==> src/rtl/farm_queue_sensor.sv <==
// farm_queue_sensor
// -----------------
// Environment-side model of the farm-road vehicle queue that sits opposite
// the traffic light controller. It counts arriving cars and lets the head
// car cross after PASS_CYCLES consecutive green cycles. It also tracks how
// long the head car has been held, and raises sticky flags for starvation,
// dropped arrivals and illegal light codes. farm_light comes from a
// register in the controller, so closing the loop forms no combinational
// path.
//
// Ports:
//   clk           in  1            single clock
//   reset         in  1            synchronous, active-high; clears all state and flags
//   car_arrive    in  1            one car joins the queue per cycle it is high
//   farm_light    in  2            GREEN=0, YELLOW=1, RED=2, 3 is illegal (treated as RED)
//   car_present   out 1            queue_count != 0
//   queue_count   out QUEUE_WIDTH  cars queued, including the one crossing
//   car_depart    out 1            one-cycle pulse after each departure
//   wait_cycles   out WAIT_WIDTH   cycles the head car has spent blocked (saturating)
//   starve        out 1            sticky: wait_cycles reached MAX_WAIT
//   overflow      out 1            sticky: an arrival was dropped
//   illegal_light out 1            sticky: farm_light==3 was sampled

module farm_queue_sensor #(
    parameter int QUEUE_WIDTH = 4,
    parameter int PASS_CYCLES = 3,
    parameter int WAIT_WIDTH  = 6,
    parameter int MAX_WAIT    = 40
) (
    input  logic                   clk,
    input  logic                   reset,
    input  logic                   car_arrive,
    input  logic [1:0]             farm_light,
    output logic                   car_present,
    output logic [QUEUE_WIDTH-1:0] queue_count,
    output logic                   car_depart,
    output logic [WAIT_WIDTH-1:0]  wait_cycles,
    output logic                   starve,
    output logic                   overflow,
    output logic                   illegal_light
);

    localparam logic [1:0] ST_IDLE  = 2'd0;
    localparam logic [1:0] ST_WAIT  = 2'd1;
    localparam logic [1:0] ST_CROSS = 2'd2;

    localparam logic [1:0] LIGHT_GREEN   = 2'd0;
    localparam logic [1:0] LIGHT_ILLEGAL = 2'd3;

    localparam logic [QUEUE_WIDTH-1:0] QUEUE_FULL = {QUEUE_WIDTH{1'b1}};
    localparam logic [WAIT_WIDTH-1:0]  WAIT_SAT   = {WAIT_WIDTH{1'b1}};
    localparam logic [WAIT_WIDTH-1:0]  WAIT_LIMIT = WAIT_WIDTH'(MAX_WAIT);
    localparam logic [3:0]             PASS_LAST  = 4'(PASS_CYCLES - 1);

    logic [1:0]             state;
    logic [1:0]             state_next;
    logic [3:0]             pass_cnt;
    logic [3:0]             pass_next;
    logic [QUEUE_WIDTH-1:0] count_next;
    logic [WAIT_WIDTH-1:0]  wait_next;
    logic                   green;
    logic                   departure;
    logic                   accept;
    logic                   drop;

    // Queue bookkeeping: decide whether the head car leaves this cycle and
    // whether an arriving car fits. A departure in the same cycle frees a
    // slot, so a full queue still accepts an arrival when a car leaves.
    always_comb begin
        green      = (farm_light == LIGHT_GREEN);
        departure  = (state == ST_CROSS) && green && (pass_cnt == PASS_LAST);
        accept     = car_arrive && !((queue_count == QUEUE_FULL) && !departure);
        drop       = car_arrive && !accept;
        count_next = queue_count;
        if (accept && !departure) begin
            count_next = queue_count + 1'b1;
        end else if (!accept && departure) begin
            count_next = queue_count - 1'b1;
        end
    end

    // Head-car wait time: it restarts whenever a car leaves or the queue
    // drains, and only advances while the head car is blocked. It holds
    // during a crossing, so an interrupted crossing resumes counting from
    // the held value rather than from zero.
    always_comb begin
        wait_next = wait_cycles;
        if (departure || (count_next == '0)) begin
            wait_next = '0;
        end else if ((state == ST_WAIT) && (wait_cycles != WAIT_SAT)) begin
            wait_next = wait_cycles + 1'b1;
        end
    end

    // Crossing sequencer. Any non-green light (including the illegal code)
    // aborts a crossing and the head car starts over from zero. After a
    // departure the next car starts crossing immediately if the light is
    // still green, which gives one departure every PASS_CYCLES edges.
    always_comb begin
        state_next = state;
        pass_next  = pass_cnt;
        case (state)
            ST_IDLE: begin
                pass_next = '0;
                if (accept) begin
                    state_next = ST_WAIT;
                end
            end
            ST_WAIT: begin
                pass_next = '0;
                if (green) begin
                    state_next = ST_CROSS;
                end
            end
            ST_CROSS: begin
                if (!green) begin
                    state_next = ST_WAIT;
                    pass_next  = '0;
                end else if (departure) begin
                    pass_next  = '0;
                    state_next = (count_next == '0) ? ST_IDLE : ST_CROSS;
                end else begin
                    pass_next = pass_cnt + 1'b1;
                end
            end
            default: begin
                state_next = ST_IDLE;
                pass_next  = '0;
            end
        endcase
    end

    // State and output registers. The sticky flags only ever set here;
    // reset is the single way to clear them.
    always_ff @(posedge clk) begin
        if (reset) begin
            state         <= ST_IDLE;
            pass_cnt      <= '0;
            queue_count   <= '0;
            car_depart    <= 1'b0;
            wait_cycles   <= '0;
            starve        <= 1'b0;
            overflow      <= 1'b0;
            illegal_light <= 1'b0;
        end else begin
            state         <= state_next;
            pass_cnt      <= pass_next;
            queue_count   <= count_next;
            car_depart    <= departure;
            wait_cycles   <= wait_next;
            starve        <= starve | (wait_next >= WAIT_LIMIT);
            overflow      <= overflow | drop;
            illegal_light <= illegal_light | (farm_light == LIGHT_ILLEGAL);
        end
    end

    assign car_present = (queue_count != '0);

endmodule

==> config.mk <==
export PLATFORM = asap7
export DESIGN_NAME = farm_queue_sensor
export DESIGN_NICKNAME = d
export VERILOG_FILES = /design/src/rtl/farm_queue_sensor.sv
export SDC_FILE = /design/constraint.sdc
export NUM_CORES = 1
export LEC_CHECK = 0
export BUFFER_PORTS_ARGS = -buffer_cell BUFx2_ASAP7_75t_R
export CAP_MARGIN = 20
export CORE_ASPECT_RATIO = 0.9
export CORE_UTILIZATION = 56
export CORNER = TC
export DETAILED_ROUTE_END_ITERATION = 8
export PLACE_DENSITY = 0.9
export SKIP_CTS_REPAIR_TIMING = 1
export SLEW_MARGIN = 5
export SYNTH_ARGS = -nofsm -noshare
export SYNTH_HDL_FRONTEND = slang
export SYNTH_SLANG_ARGS = --single-unit
export TNS_END_PERCENT = 10
==> constraint.sdc <==
# times in ps, capacitances in fF
create_clock -name clk -period 302 [get_ports clk]
set_input_delay 15.1 -clock clk [delete_from_list [all_inputs] [get_ports clk]]
set_output_delay 15.1 -clock clk [all_outputs]
set_load 2 [all_outputs]
==> Yosys cells after proc, flatten, opt, wreduce, memory -nomap -nowiden <==
Cells that the tools add are included.
{ "word_totals": {"word_cells": 55, "register_bits": 20, "output_inout_bits": 15} }
{ "op_classes": {"n_reduce_logical": 18, "mux": 10, "n_bitwise": 5, "add_sub_neg": 4, "n_eq_ne": 9, "order_cmp": 1} }
{ "ops": {"columns": ["cell", "count"], "rows": [
  ["$mux 6", 2],
  ["$mux 2", 5],
  ["$add 4x1->4 const B", 2],
  ["$logic_and 1x1->1", 8],
  ["$mux 4", 2],
  ["$add 6x1->6 const B", 1],
  ["$ge 6x6->1 const B", 1],
  ["$ne 6x6->1 const B", 1],
  ["$pmux 2 s3", 1],
  ["$eq 2x2->1 const B", 2],
  ["$eq 4x2->1 const B", 1],
  ["$eq 4x4->1 const B", 1],
  ["$logic_not 2->1", 2],
  ["$logic_not 4->1", 1],
  ["$ne 2x2->1 const B", 2],
  ["$reduce_bool 4->1", 1],
  ["$reduce_or 4->1", 1],
  ["$sub 4x1->4 const B", 1],
  ["$logic_not 1->1", 3],
  ["$ne 3x3->1 const B", 1],
  ["$or 1x1->1", 3],
  ["$reduce_and 3->1", 1],
  ["$eq 2x1->1 const B", 1],
  ["$not 1->1", 2],
  ["$logic_or 1x1->1", 1]
]} }

==> Depth between registers and ports, before layout <==
Gate-level depths: netlist (run 1).
{ "depth": {"ltp_word": 16, "ltp_mapped": 6, "mapped_depth_nobuf": 5} }

==> Worst setup path after synthesis (run 1) <==
OpenSTA, ideal clock, no wires.
{ "synth_timing": {"path_kind": "register -> register", "start": "reg state[1]", "end": "reg queue_count[3]", "n_path_buf": 1, "setup_time_ps": 20.4, "stages_incl_launch_ff": 7, "t_arrival_ps": 224.7, "path_slack_ps": 56.9, "cell_sequence": "DFFHQNx1 > INVx1 > AND3x1 > BUFx3 > AND5x1 > OR3x1 > AND3x1"} }
{ "synth_between": {"elab_chain_cells": 11, "elab_cells_between_ends": 12, "cone_classes": "eq/ne: 1; mux: 2; reduce/logical: 9"} }
{ "synth_rtl": {"columns": ["item", "line", "text"], "rows": [
  ["start: declaration", "55", "logic [1:0] state;"],
  ["start signal: assignment", "146", "state <= state_next;"],
  ["$eq 2x2->1 (*)", "71", "departure = (state == ST_CROSS) && green && (pass_cnt == PASS_LAST);"],
  ["$logic_and 1x1->1 (*) (2 in a row)", "71", null],
  ["$logic_not 1->1", "72, 75", null],
  ["$logic_and 1x1->1", "72", "accept = car_arrive && !((queue_count == QUEUE_FULL) && !departure);"],
  ["$logic_not 1->1", "72", null],
  ["$logic_and 1x1->1", "72", null],
  ["$logic_not 1->1", "77", "end else if (!accept && departure) begin"],
  ["$logic_and 1x1->1", "77", null],
  ["$mux 4", "77", null],
  ["$mux 4 (*)", "75", "if (accept && !departure) begin"],
  ["end signal: assignment", "148", "queue_count <= count_next;"],
  ["end: declaration", "35", "output logic [QUEUE_WIDTH-1:0] queue_count,"]
]} }
Every way passes the cells marked *; elsewhere a longest branch is shown, timed or not.
A chain may end at the register's enable or synchronous reset.

==> Worst setup path after layout (run 1) <==
{ "layout_timing": {"start": "reg state[0]", "end": "reg queue_count[1]"} }
Same word-level chain as after synthesis.

==> metrics, run 1 <==
CORE AREA=27.6 µm²; most frequent cells after synthesis=INVx1 (25), DFFHQNx1 (20), AND3x1 (14); drt first pass iters=4; CTS tree=built; Switch Pwr=0.0450 mW; clock power share=a little over a fifth; total track usage=6.71%; crit end category=flop; Largest stage delay, worst path=80 ps; Longest Clk Path Bufs=2; Logic pwr share=20.9%; Crit Path Class=reg -> reg; Tightest Pin Transition=68.9 ps; VDD IR max=4.76 mV; Avg WL per Cell=around 1.4 µm; Post-route DRC=0; Inserted Diodes=0; I/O Buffers=19; Max Cap Violations=0; synth unique cells=28; critical path's slowest cell=DFFHQNx1; clock sinks=20; worst-path cell chain=INVx1, OR4x1, OA211x2, OR3x1, AOI21x1; vias per inst=about 6.4; multi-input logic area=8.97 µm²; Pins Over Slew Limit=0; PwrDens=8270 nW/µm²; syn_area_per_cell=0.120 µm²; Synth area leader=DFFHQNx1; fin crit share=87.3%; vias post-DR=about 1200; Final Hold Viols=0; GP Congestion=0.470; vias in the first global route=roughly 1200; Reg power frac=57.6%; Post-DP Area=about 18 µm²; Crit Path Max Fanout=7; sequential standard cell area=roughly 5.8 µm²; final core occ=67.6%; first-pass GRT wire length=~480 µm; largest net degree at the start of global routing=11; num ports=20; crit path DAT=296 ps; fillers=150; Int Power=0.109 mW; Critical Path Source=state[0]; Lkg Pwr=16.3 nW; Synth top area share=35.1%; DIE WIDTH=7.75 µm; total power=0.154 mW; DRT iter0 DRCs=between 40 and 50; Seq/Total Area, Yosys=a little over a third; clock root cell=BUFx2; Slew headroom=78.5%; most frequent cell after synthesis=INVx1; CP delay by family, top=simple AND/OR/NAND/NOR gates; Final #Nets=around 160; H-tree Lvls=1; synth top area cells=DFFHQNx1 (35%), AND3x1 (7.4%), INVx1 (6.6%); fmax=3800 MHz; total grt overflow=0; setup violators final=0; Die Ht=7.17 µm; Synth Flop Type=DFFHQNx1; Syn. warnings=1; unrepaired setup endpoints after global routing=false; switch share=between 20% and 30%; syn nets=between 100 and 150; Yosys reg bits=20; cell count after synthesis=139; Bufs and invs on worst path=1; Critical Path Start Type=flop; HPWL Detailed=approximately 210 µm; final instance area=around 19 µm²; worst r2r src=state[0]; worst hold start=reset; area grow syn2layout=11.9%; Initial Util=60.4%; antenna-violating nets left=0; final worst slack=between 30 and 40 ps; Synth async-reset ratio=0%; row count=18; worst slack at placement=40.0 ps; final worst path period need=~260 ps; Worst Skew=3.95 ps; Skew-Pair Late Insertion Delay=46 ps; setup tns final=0 ps; full die area=55.5 µm²; clk slew on worst S/H paths=~33 ps; worst path required time=335 ps; Cell Area, Synth=between 15 and 20 µm²; clock buffer count from CTS=3; layout cell share with drive strength beyond 1=30.3%; worst hold path class=in -> reg; Total Wirelength=272 µm; outcome=completed
==> area by class of cell <==
cell class | count | area share, %
Clock buffer | 3 | 1.17
Inverter | 25 | 5.87
Multi-Input combinational cell | 87 | 48.2
Sequential cell | 20 | 31.3
Tap cell | 36 | 5.64
Timing Repair Buffer | 20 | 7.83
==> stage by stage <==
stage / cells / hold WS, ps
global placement: 187 / 46.0
CTS: 190 / -10.3
floorplan: 139 / 39.1
detailed placement: 187 / 46.3
global route: 191 / 3.38
finish: 191 / 5.70
==> state kept, by name, indices dropped and copies added (netlist names) <==
| register | cells |
|---|---|
| car_depart | 1 |
| wait_cycles | 6 |
| illegal_light | 1 |
| overflow | 1 |
| starve | 1 |
| pass_cnt | 4 |
| state | 2 |
| queue_count | 4 |
==> final timing paths <==
kind,to,cells past startpoint,slack [ps]
setup / recovery,queue_count[1],5,38
hold reg to reg,starve,1,52
setup reg to reg,queue_count[1],5,38
hold / removal,starve,3,6
==> worst min-delay path: stages <==
cell	delay (ps)
BUFx2	13
BUFx2	29
OAI22x1	13
==> logic make-up (layout without fill, tap and decap cells) <==
group                     count (synthesis)  in the layout  synth area share, %
buffers and inverters                    32             48                 11.0
DFF                                      20             20                 35.1
AOI/OAI and AO/OA                        28             28                 20.1
xor gates and xnor gates                  3              3                 2.89
and+or+nand+nor                          56             56                 30.9
==> placed cells by master (no fill, tap or decap), types with 3 or more instances in the layout <==
cell	count
OA21x2	4
OR4x1	6
AND3x1	14
AO21x1	5
AND2x2	8
DFFHQNx1	20
INVx1	25
NAND2x1	6
OR2x2	3
AOI21x1	4
OR3x1	8
NOR2x1	6
OA211x2	4
BUFx2	23
==> per-layer routing <==
layer | routed length, µm | GRT usage, % | vias to the layer above
M5 | 14 | 3.51 | 0
M3 | 133 | 13.5 | 66
M6 | 0 | 0 | 0
M1 | - | - | 507
M2 | 99 | 13.5 | 638
M4 | 25 | 2.27 | 15
M7 | 0 | 0 | -
==> power groups by stage <==
stage | Clock (mW) | Sequential (mW) | Combinational, mW
6_report | 0.0331 | 0.0887 | 0.0323
5_1_grt | 0.0366 | 0.0891 | 0.0339
4_1_cts | 0.0341 | 0.0886 | 0.0321
3_5_place_dp | 0 | 0.0922 | 0.0320
3_3_place_gp | 0 | 0.0920 | 0.0318
2_1_floorplan | 0 | 0.0892 | 0.0334
Power figures use the tool's default switching activity.
==> inputs of run 2 (changes only) <==
--- a/config.mk
+++ b/config.mk
@@ -13,2 +13,3 @@
 export DETAILED_ROUTE_END_ITERATION = 8
+export GPL_ROUTABILITY_DRIVEN = 0
 export PLACE_DENSITY = 0.9
==> constraint.sdc (replaced) <==
# times in ps, capacitances in fF
create_clock -name clk -period 270 [get_ports clk]
set_input_delay 54 -clock clk [delete_from_list [all_inputs] [get_ports clk]]
set_output_delay 54 -clock clk [all_outputs]
set_load 2 [all_outputs]
==> metrics, run 2 (synthesis results as in run 1) <==
H-tree Lvls=1; VDD IR max=around 5.7 mV; Lkg Pwr=17.7 nW; Crit Path Max Fanout=4; Final #Nets=169; Skew-Pair Late Insertion Delay=47 ps; setup violators final=0; outcome=completed; total grt overflow=0; Crit Path Class=reg -> out; Max Cap Violations=0; Largest regs=wait_cycles (6), pass_cnt (4), queue_count (4); worst reg-to-reg setup slack=20 ps; clock power share=24.7%; PwrDens=a little under 10000 nW/µm²; layout cell share with drive strength beyond 1=33.7%; row count=18; worst path required time=216 ps; Switch Pwr=0.0542 mW; critical path's slowest cell=DFFHQNx1; Inserted Diodes=0; hold depth=3; Initial Util=60.4%; Critical Path Start Type=flop; CTS tree=built; number of flip-flops in the largest register=6; DIE WIDTH=between 7 and 8 µm; drt first pass iters=4; FF-to-FF End=queue_count[3]; switch share=between 20% and 30%; num ports=20; Reg with most FFs=wait_cycles; hold endpoint=queue_count[1]; antenna-violating nets left=0; most frequent cells in the layout=INVx1 (25), BUFx2 (22), DFFHQNx1 (20); CORE AREA=between 20 and 30 µm²; Reg power frac=between 50% and 60%; Largest stage delay, worst path=between 60 and 70 ps; Reg2Reg Depth=5; Longest Clk Path Bufs=2; clock root cell=BUFx2; worst hold start=reset; first-pass GRT wire length=491 µm; setup tns final=0 ps; full die area=roughly 56 µm²; final core occ=70.3%; worst-path cell chain=AND2x2, AND3x1, INVx1, BUFx2; crit end category=output port; fmax=3780 MHz; Int Power=0.132 mW; commonest non-fill, non-tap cell in the layout=INVx1; total track usage=6.68%; worst hold path class=in -> reg; fin crit share=97.9%; crit path DAT=between 200 and 250 ps; clock sinks=20; area grow syn2layout=16.4%; I/O Buffers=19; clock buffer count from CTS=3; Pins Over Slew Limit=0; vias in the first global route=approximately 1200; vias per inst=6.35; Final Hold Viols=0; Die Ht=7.17 µm; Post-route DRC=0; clk slew on worst S/H paths=35 ps; vias post-DR=1264; worst r2r src=pass_cnt[1]; largest net degree at the start of global routing=12; Worst Skew=a little under 4 ps; total power=0.186 mW; Total Wirelength=288 µm; DRT iter0 DRCs=31; Tightest Pin Transition=69.4 ps; final worst path period need=264 ps; unrepaired setup endpoints after global routing=false; Logic pwr share=around 24%; Avg WL per Cell=between 1 and 1.5 µm; HPWL Detailed=223 µm; Slew headroom=about four fifths
## run 2: cell types whose count changed in the layout (fill, tap and decap cells not counted), sizes merged
| cell | before | now |
|---|---|---|
| BUF | 23 | 31 |
## run 2: metal layers
| layer | wire length (µm) | vias to the layer above | GRT usage, % |
|---|---|---|---|
| M4 | 26 | 16 | 2.35 |
| M5 | 9 | 0 | 2.42 |
| M6 | 0 | 0 | 0 |
| M7 | 0 | - | 0 |
| M3 | 148 | 69 | 13.8 |
| M2 | 103 | 657 | 13.9 |
| M1 | - | 522 | - |
## run 2: through the flow
step           hold WS [ps]  std cells  setup WS [ps]  cell area, µm²
3_3_place_gp           52.0        194           27.7            18.9
4_1_cts                37.3        198           5.26            19.3
6_report               37.6        199           5.64            19.4
3_5_place_dp           52.8        194           23.1            18.9
5_1_grt                36.4        199          0.456            19.4
2_1_floorplan          50.5        139           24.9            16.6
## run 2: worst max path at each step
stage	endpoint	start	cells after the start
detailed placement	queue_count[3]	pass_cnt[1]	5
floorplan	queue_count[3]	state[1]	6
CTS	car_present	queue_count[1]	4
global route	car_present	queue_count[0]	4
global placement	queue_count[3]	pass_cnt[1]	5
finish	car_present	queue_count[0]	4
## run 2: layout make-up
type,count,area [µm²]
inverters,25,1.09
flip-flops and latches,20,5.83
repair buffers,27,2.08
fillers,153,8.19
well taps,36,1.05
multi-input cells,87,8.97
clock buffers,4,0.335
## run 2: worst max-delay path: cells and delay by family, from the launching register on
family	cells	cell delay [ps]
buffers and inverters	2	32
AND/OR/NAND/NOR	2	63
flip-flops	1	67
## run 2: power groups by stage
stage / combinational, mW / sequential (mW) / clock (mW)
2_1_floorplan: 0.0373 / 0.0997 / 0
3_3_place_gp: 0.0434 / 0.0994 / 0
3_5_place_dp: 0.0440 / 0.0994 / 0
4_1_cts: 0.0442 / 0.0955 / 0.0467
5_1_grt: 0.0470 / 0.0957 / 0.0489
6_report: 0.0449 / 0.0955 / 0.0461
==> inputs of run 3 (changes only) <==
Settings changed: PLACE_DENSITY 0.9 to 0.89.
==> metrics, run 3 (synthesis results as in run 1) <==
outcome=completed; Post-Layout Cell Count=196; Critical Path Start Type=flop; CTS tree=built; Crit Path Max Fanout=4; Avg WL per Cell=roughly 1.5 µm; first-pass GRT wire length=507 µm; worst hold slack=29.7 ps; crit path DAT=206 ps; vias in the first global route=1280; most frequent cells in the layout=INVx1 (25), BUFx2 (22), DFFHQNx1 (20); fin crit share=96.2%; unrepaired setup endpoints after global routing=false; total track usage=under 10%; H-tree Lvls=1; Tightest Pin Transition=69.7 ps; vias per inst=6.45; total grt overflow=0; Largest regs=wait_cycles (6), pass_cnt (4), queue_count (4); Max Cap Violations=0; row count=18; Worst Skew=3.44 ps; Post-route DRC=0; crit end category=output port; HPWL Detailed=228 µm; fillers=~160; Final Hold Viols=0; Longest Clk Path Bufs=2; final worst path period need=260 ps; setup violators final=0; largest net degree at the start of global routing=11; VDD IR max=5.12 mV; drt first pass iters=2; number of flip-flops in the largest register=6; antenna-violating nets left=0; area grow syn2layout=14.6%; Total Wirelength=290 µm; Reg with most FFs=wait_cycles; fmax=3850 MHz; vias post-DR=1264; setup tns final=0 ps; Inserted Diodes=0; total power=0.177 mW; Lkg Pwr=between 15 and 20 nW; clock root cell=BUFx2; Initial Util=just over 60%; clk slew on worst S/H paths=between 30 and 40 ps; multi-input logic area=8.97 µm²; sequential standard cell area=5.83 µm²; Cells after DPL=192; I/O Buffers=19; Final #Nets=167; Die Ht=7.17 µm; final instance area=19.1 µm²; DRT iter0 DRCs=42; PwrDens=9270 nW/µm²; Crit Path Class=reg -> out; CORE AREA=27.6 µm²; Slew headroom=78.2%; Pins Over Slew Limit=0; worst path required time=216 ps; commonest non-fill, non-tap cell in the layout=INVx1; DIE WIDTH=between 7 and 8 µm; clock sinks=20; clock buffer count from CTS=3; worst hold path class=in -> reg; layout cell share with drive strength beyond 1=~33%; num ports=20; Post-DP Area=about 19 µm²; Skew-Pair Late Insertion Delay=between 40 and 50 ps; full die area=55.5 µm²
[run 3: cell count changes in the layout (fill, tap and decap cells not counted), sizes merged]
cell,change
BUF,-3
[run 3: layout make-up]
class,count,area share [%]
repair buffers,25,10.0
clock buffers,3,1.15
flip-flops and latches,20,30.6
inverters,25,5.73
well taps,36,5.50
multi-input cells,87,47.0
[run 3: through the flow]
stage | util (%) | setup WS [ps]
global route | 69.2 | 2.79
global placement | 68.1 | 20.8
CTS | 68.9 | 6.91
floorplan | - | 24.9
detailed placement | 68.1 | 17.0
finish | 69.2 | 10.2
[run 3: path summary, 6_finish.rpt]
check	end	startpoint	slack (ps)	depth (start not counted)
setup / recovery	car_present	queue_count[1]	10	4
hold reg to reg	starve	starve	52	1
hold / removal	starve	reset	30	2
setup reg to reg	queue_count[3]	pass_cnt[1]	16	5
[run 3: where the power goes]
part           leakage (nW)  internal, mW  switching [mW]  total, mW
registers              4.41        0.0931         0.00268     0.0958
logic                  12.7        0.0203          0.0233     0.0435
clock network         0.205        0.0116          0.0258     0.0374
[run 3: worst max-delay path, cell delays in order (launching register included)]
cell,delay (ps)
DFFHQNx1,65
AND2x2,31
AND3x1,32
INVx1,10
BUFx2,22
[run 3: routing by layer]
layer / up-vias / track usage (%) / routed length (µm)
M5: 0 / 2.73 / 11
M4: 19 / 2.27 / 27
M1: 517 / - / -
M6: 0 / 0 / 0
M2: 643 / 12.8 / 98
M3: 85 / 15.9 / 153
M7: - / 0 / 0
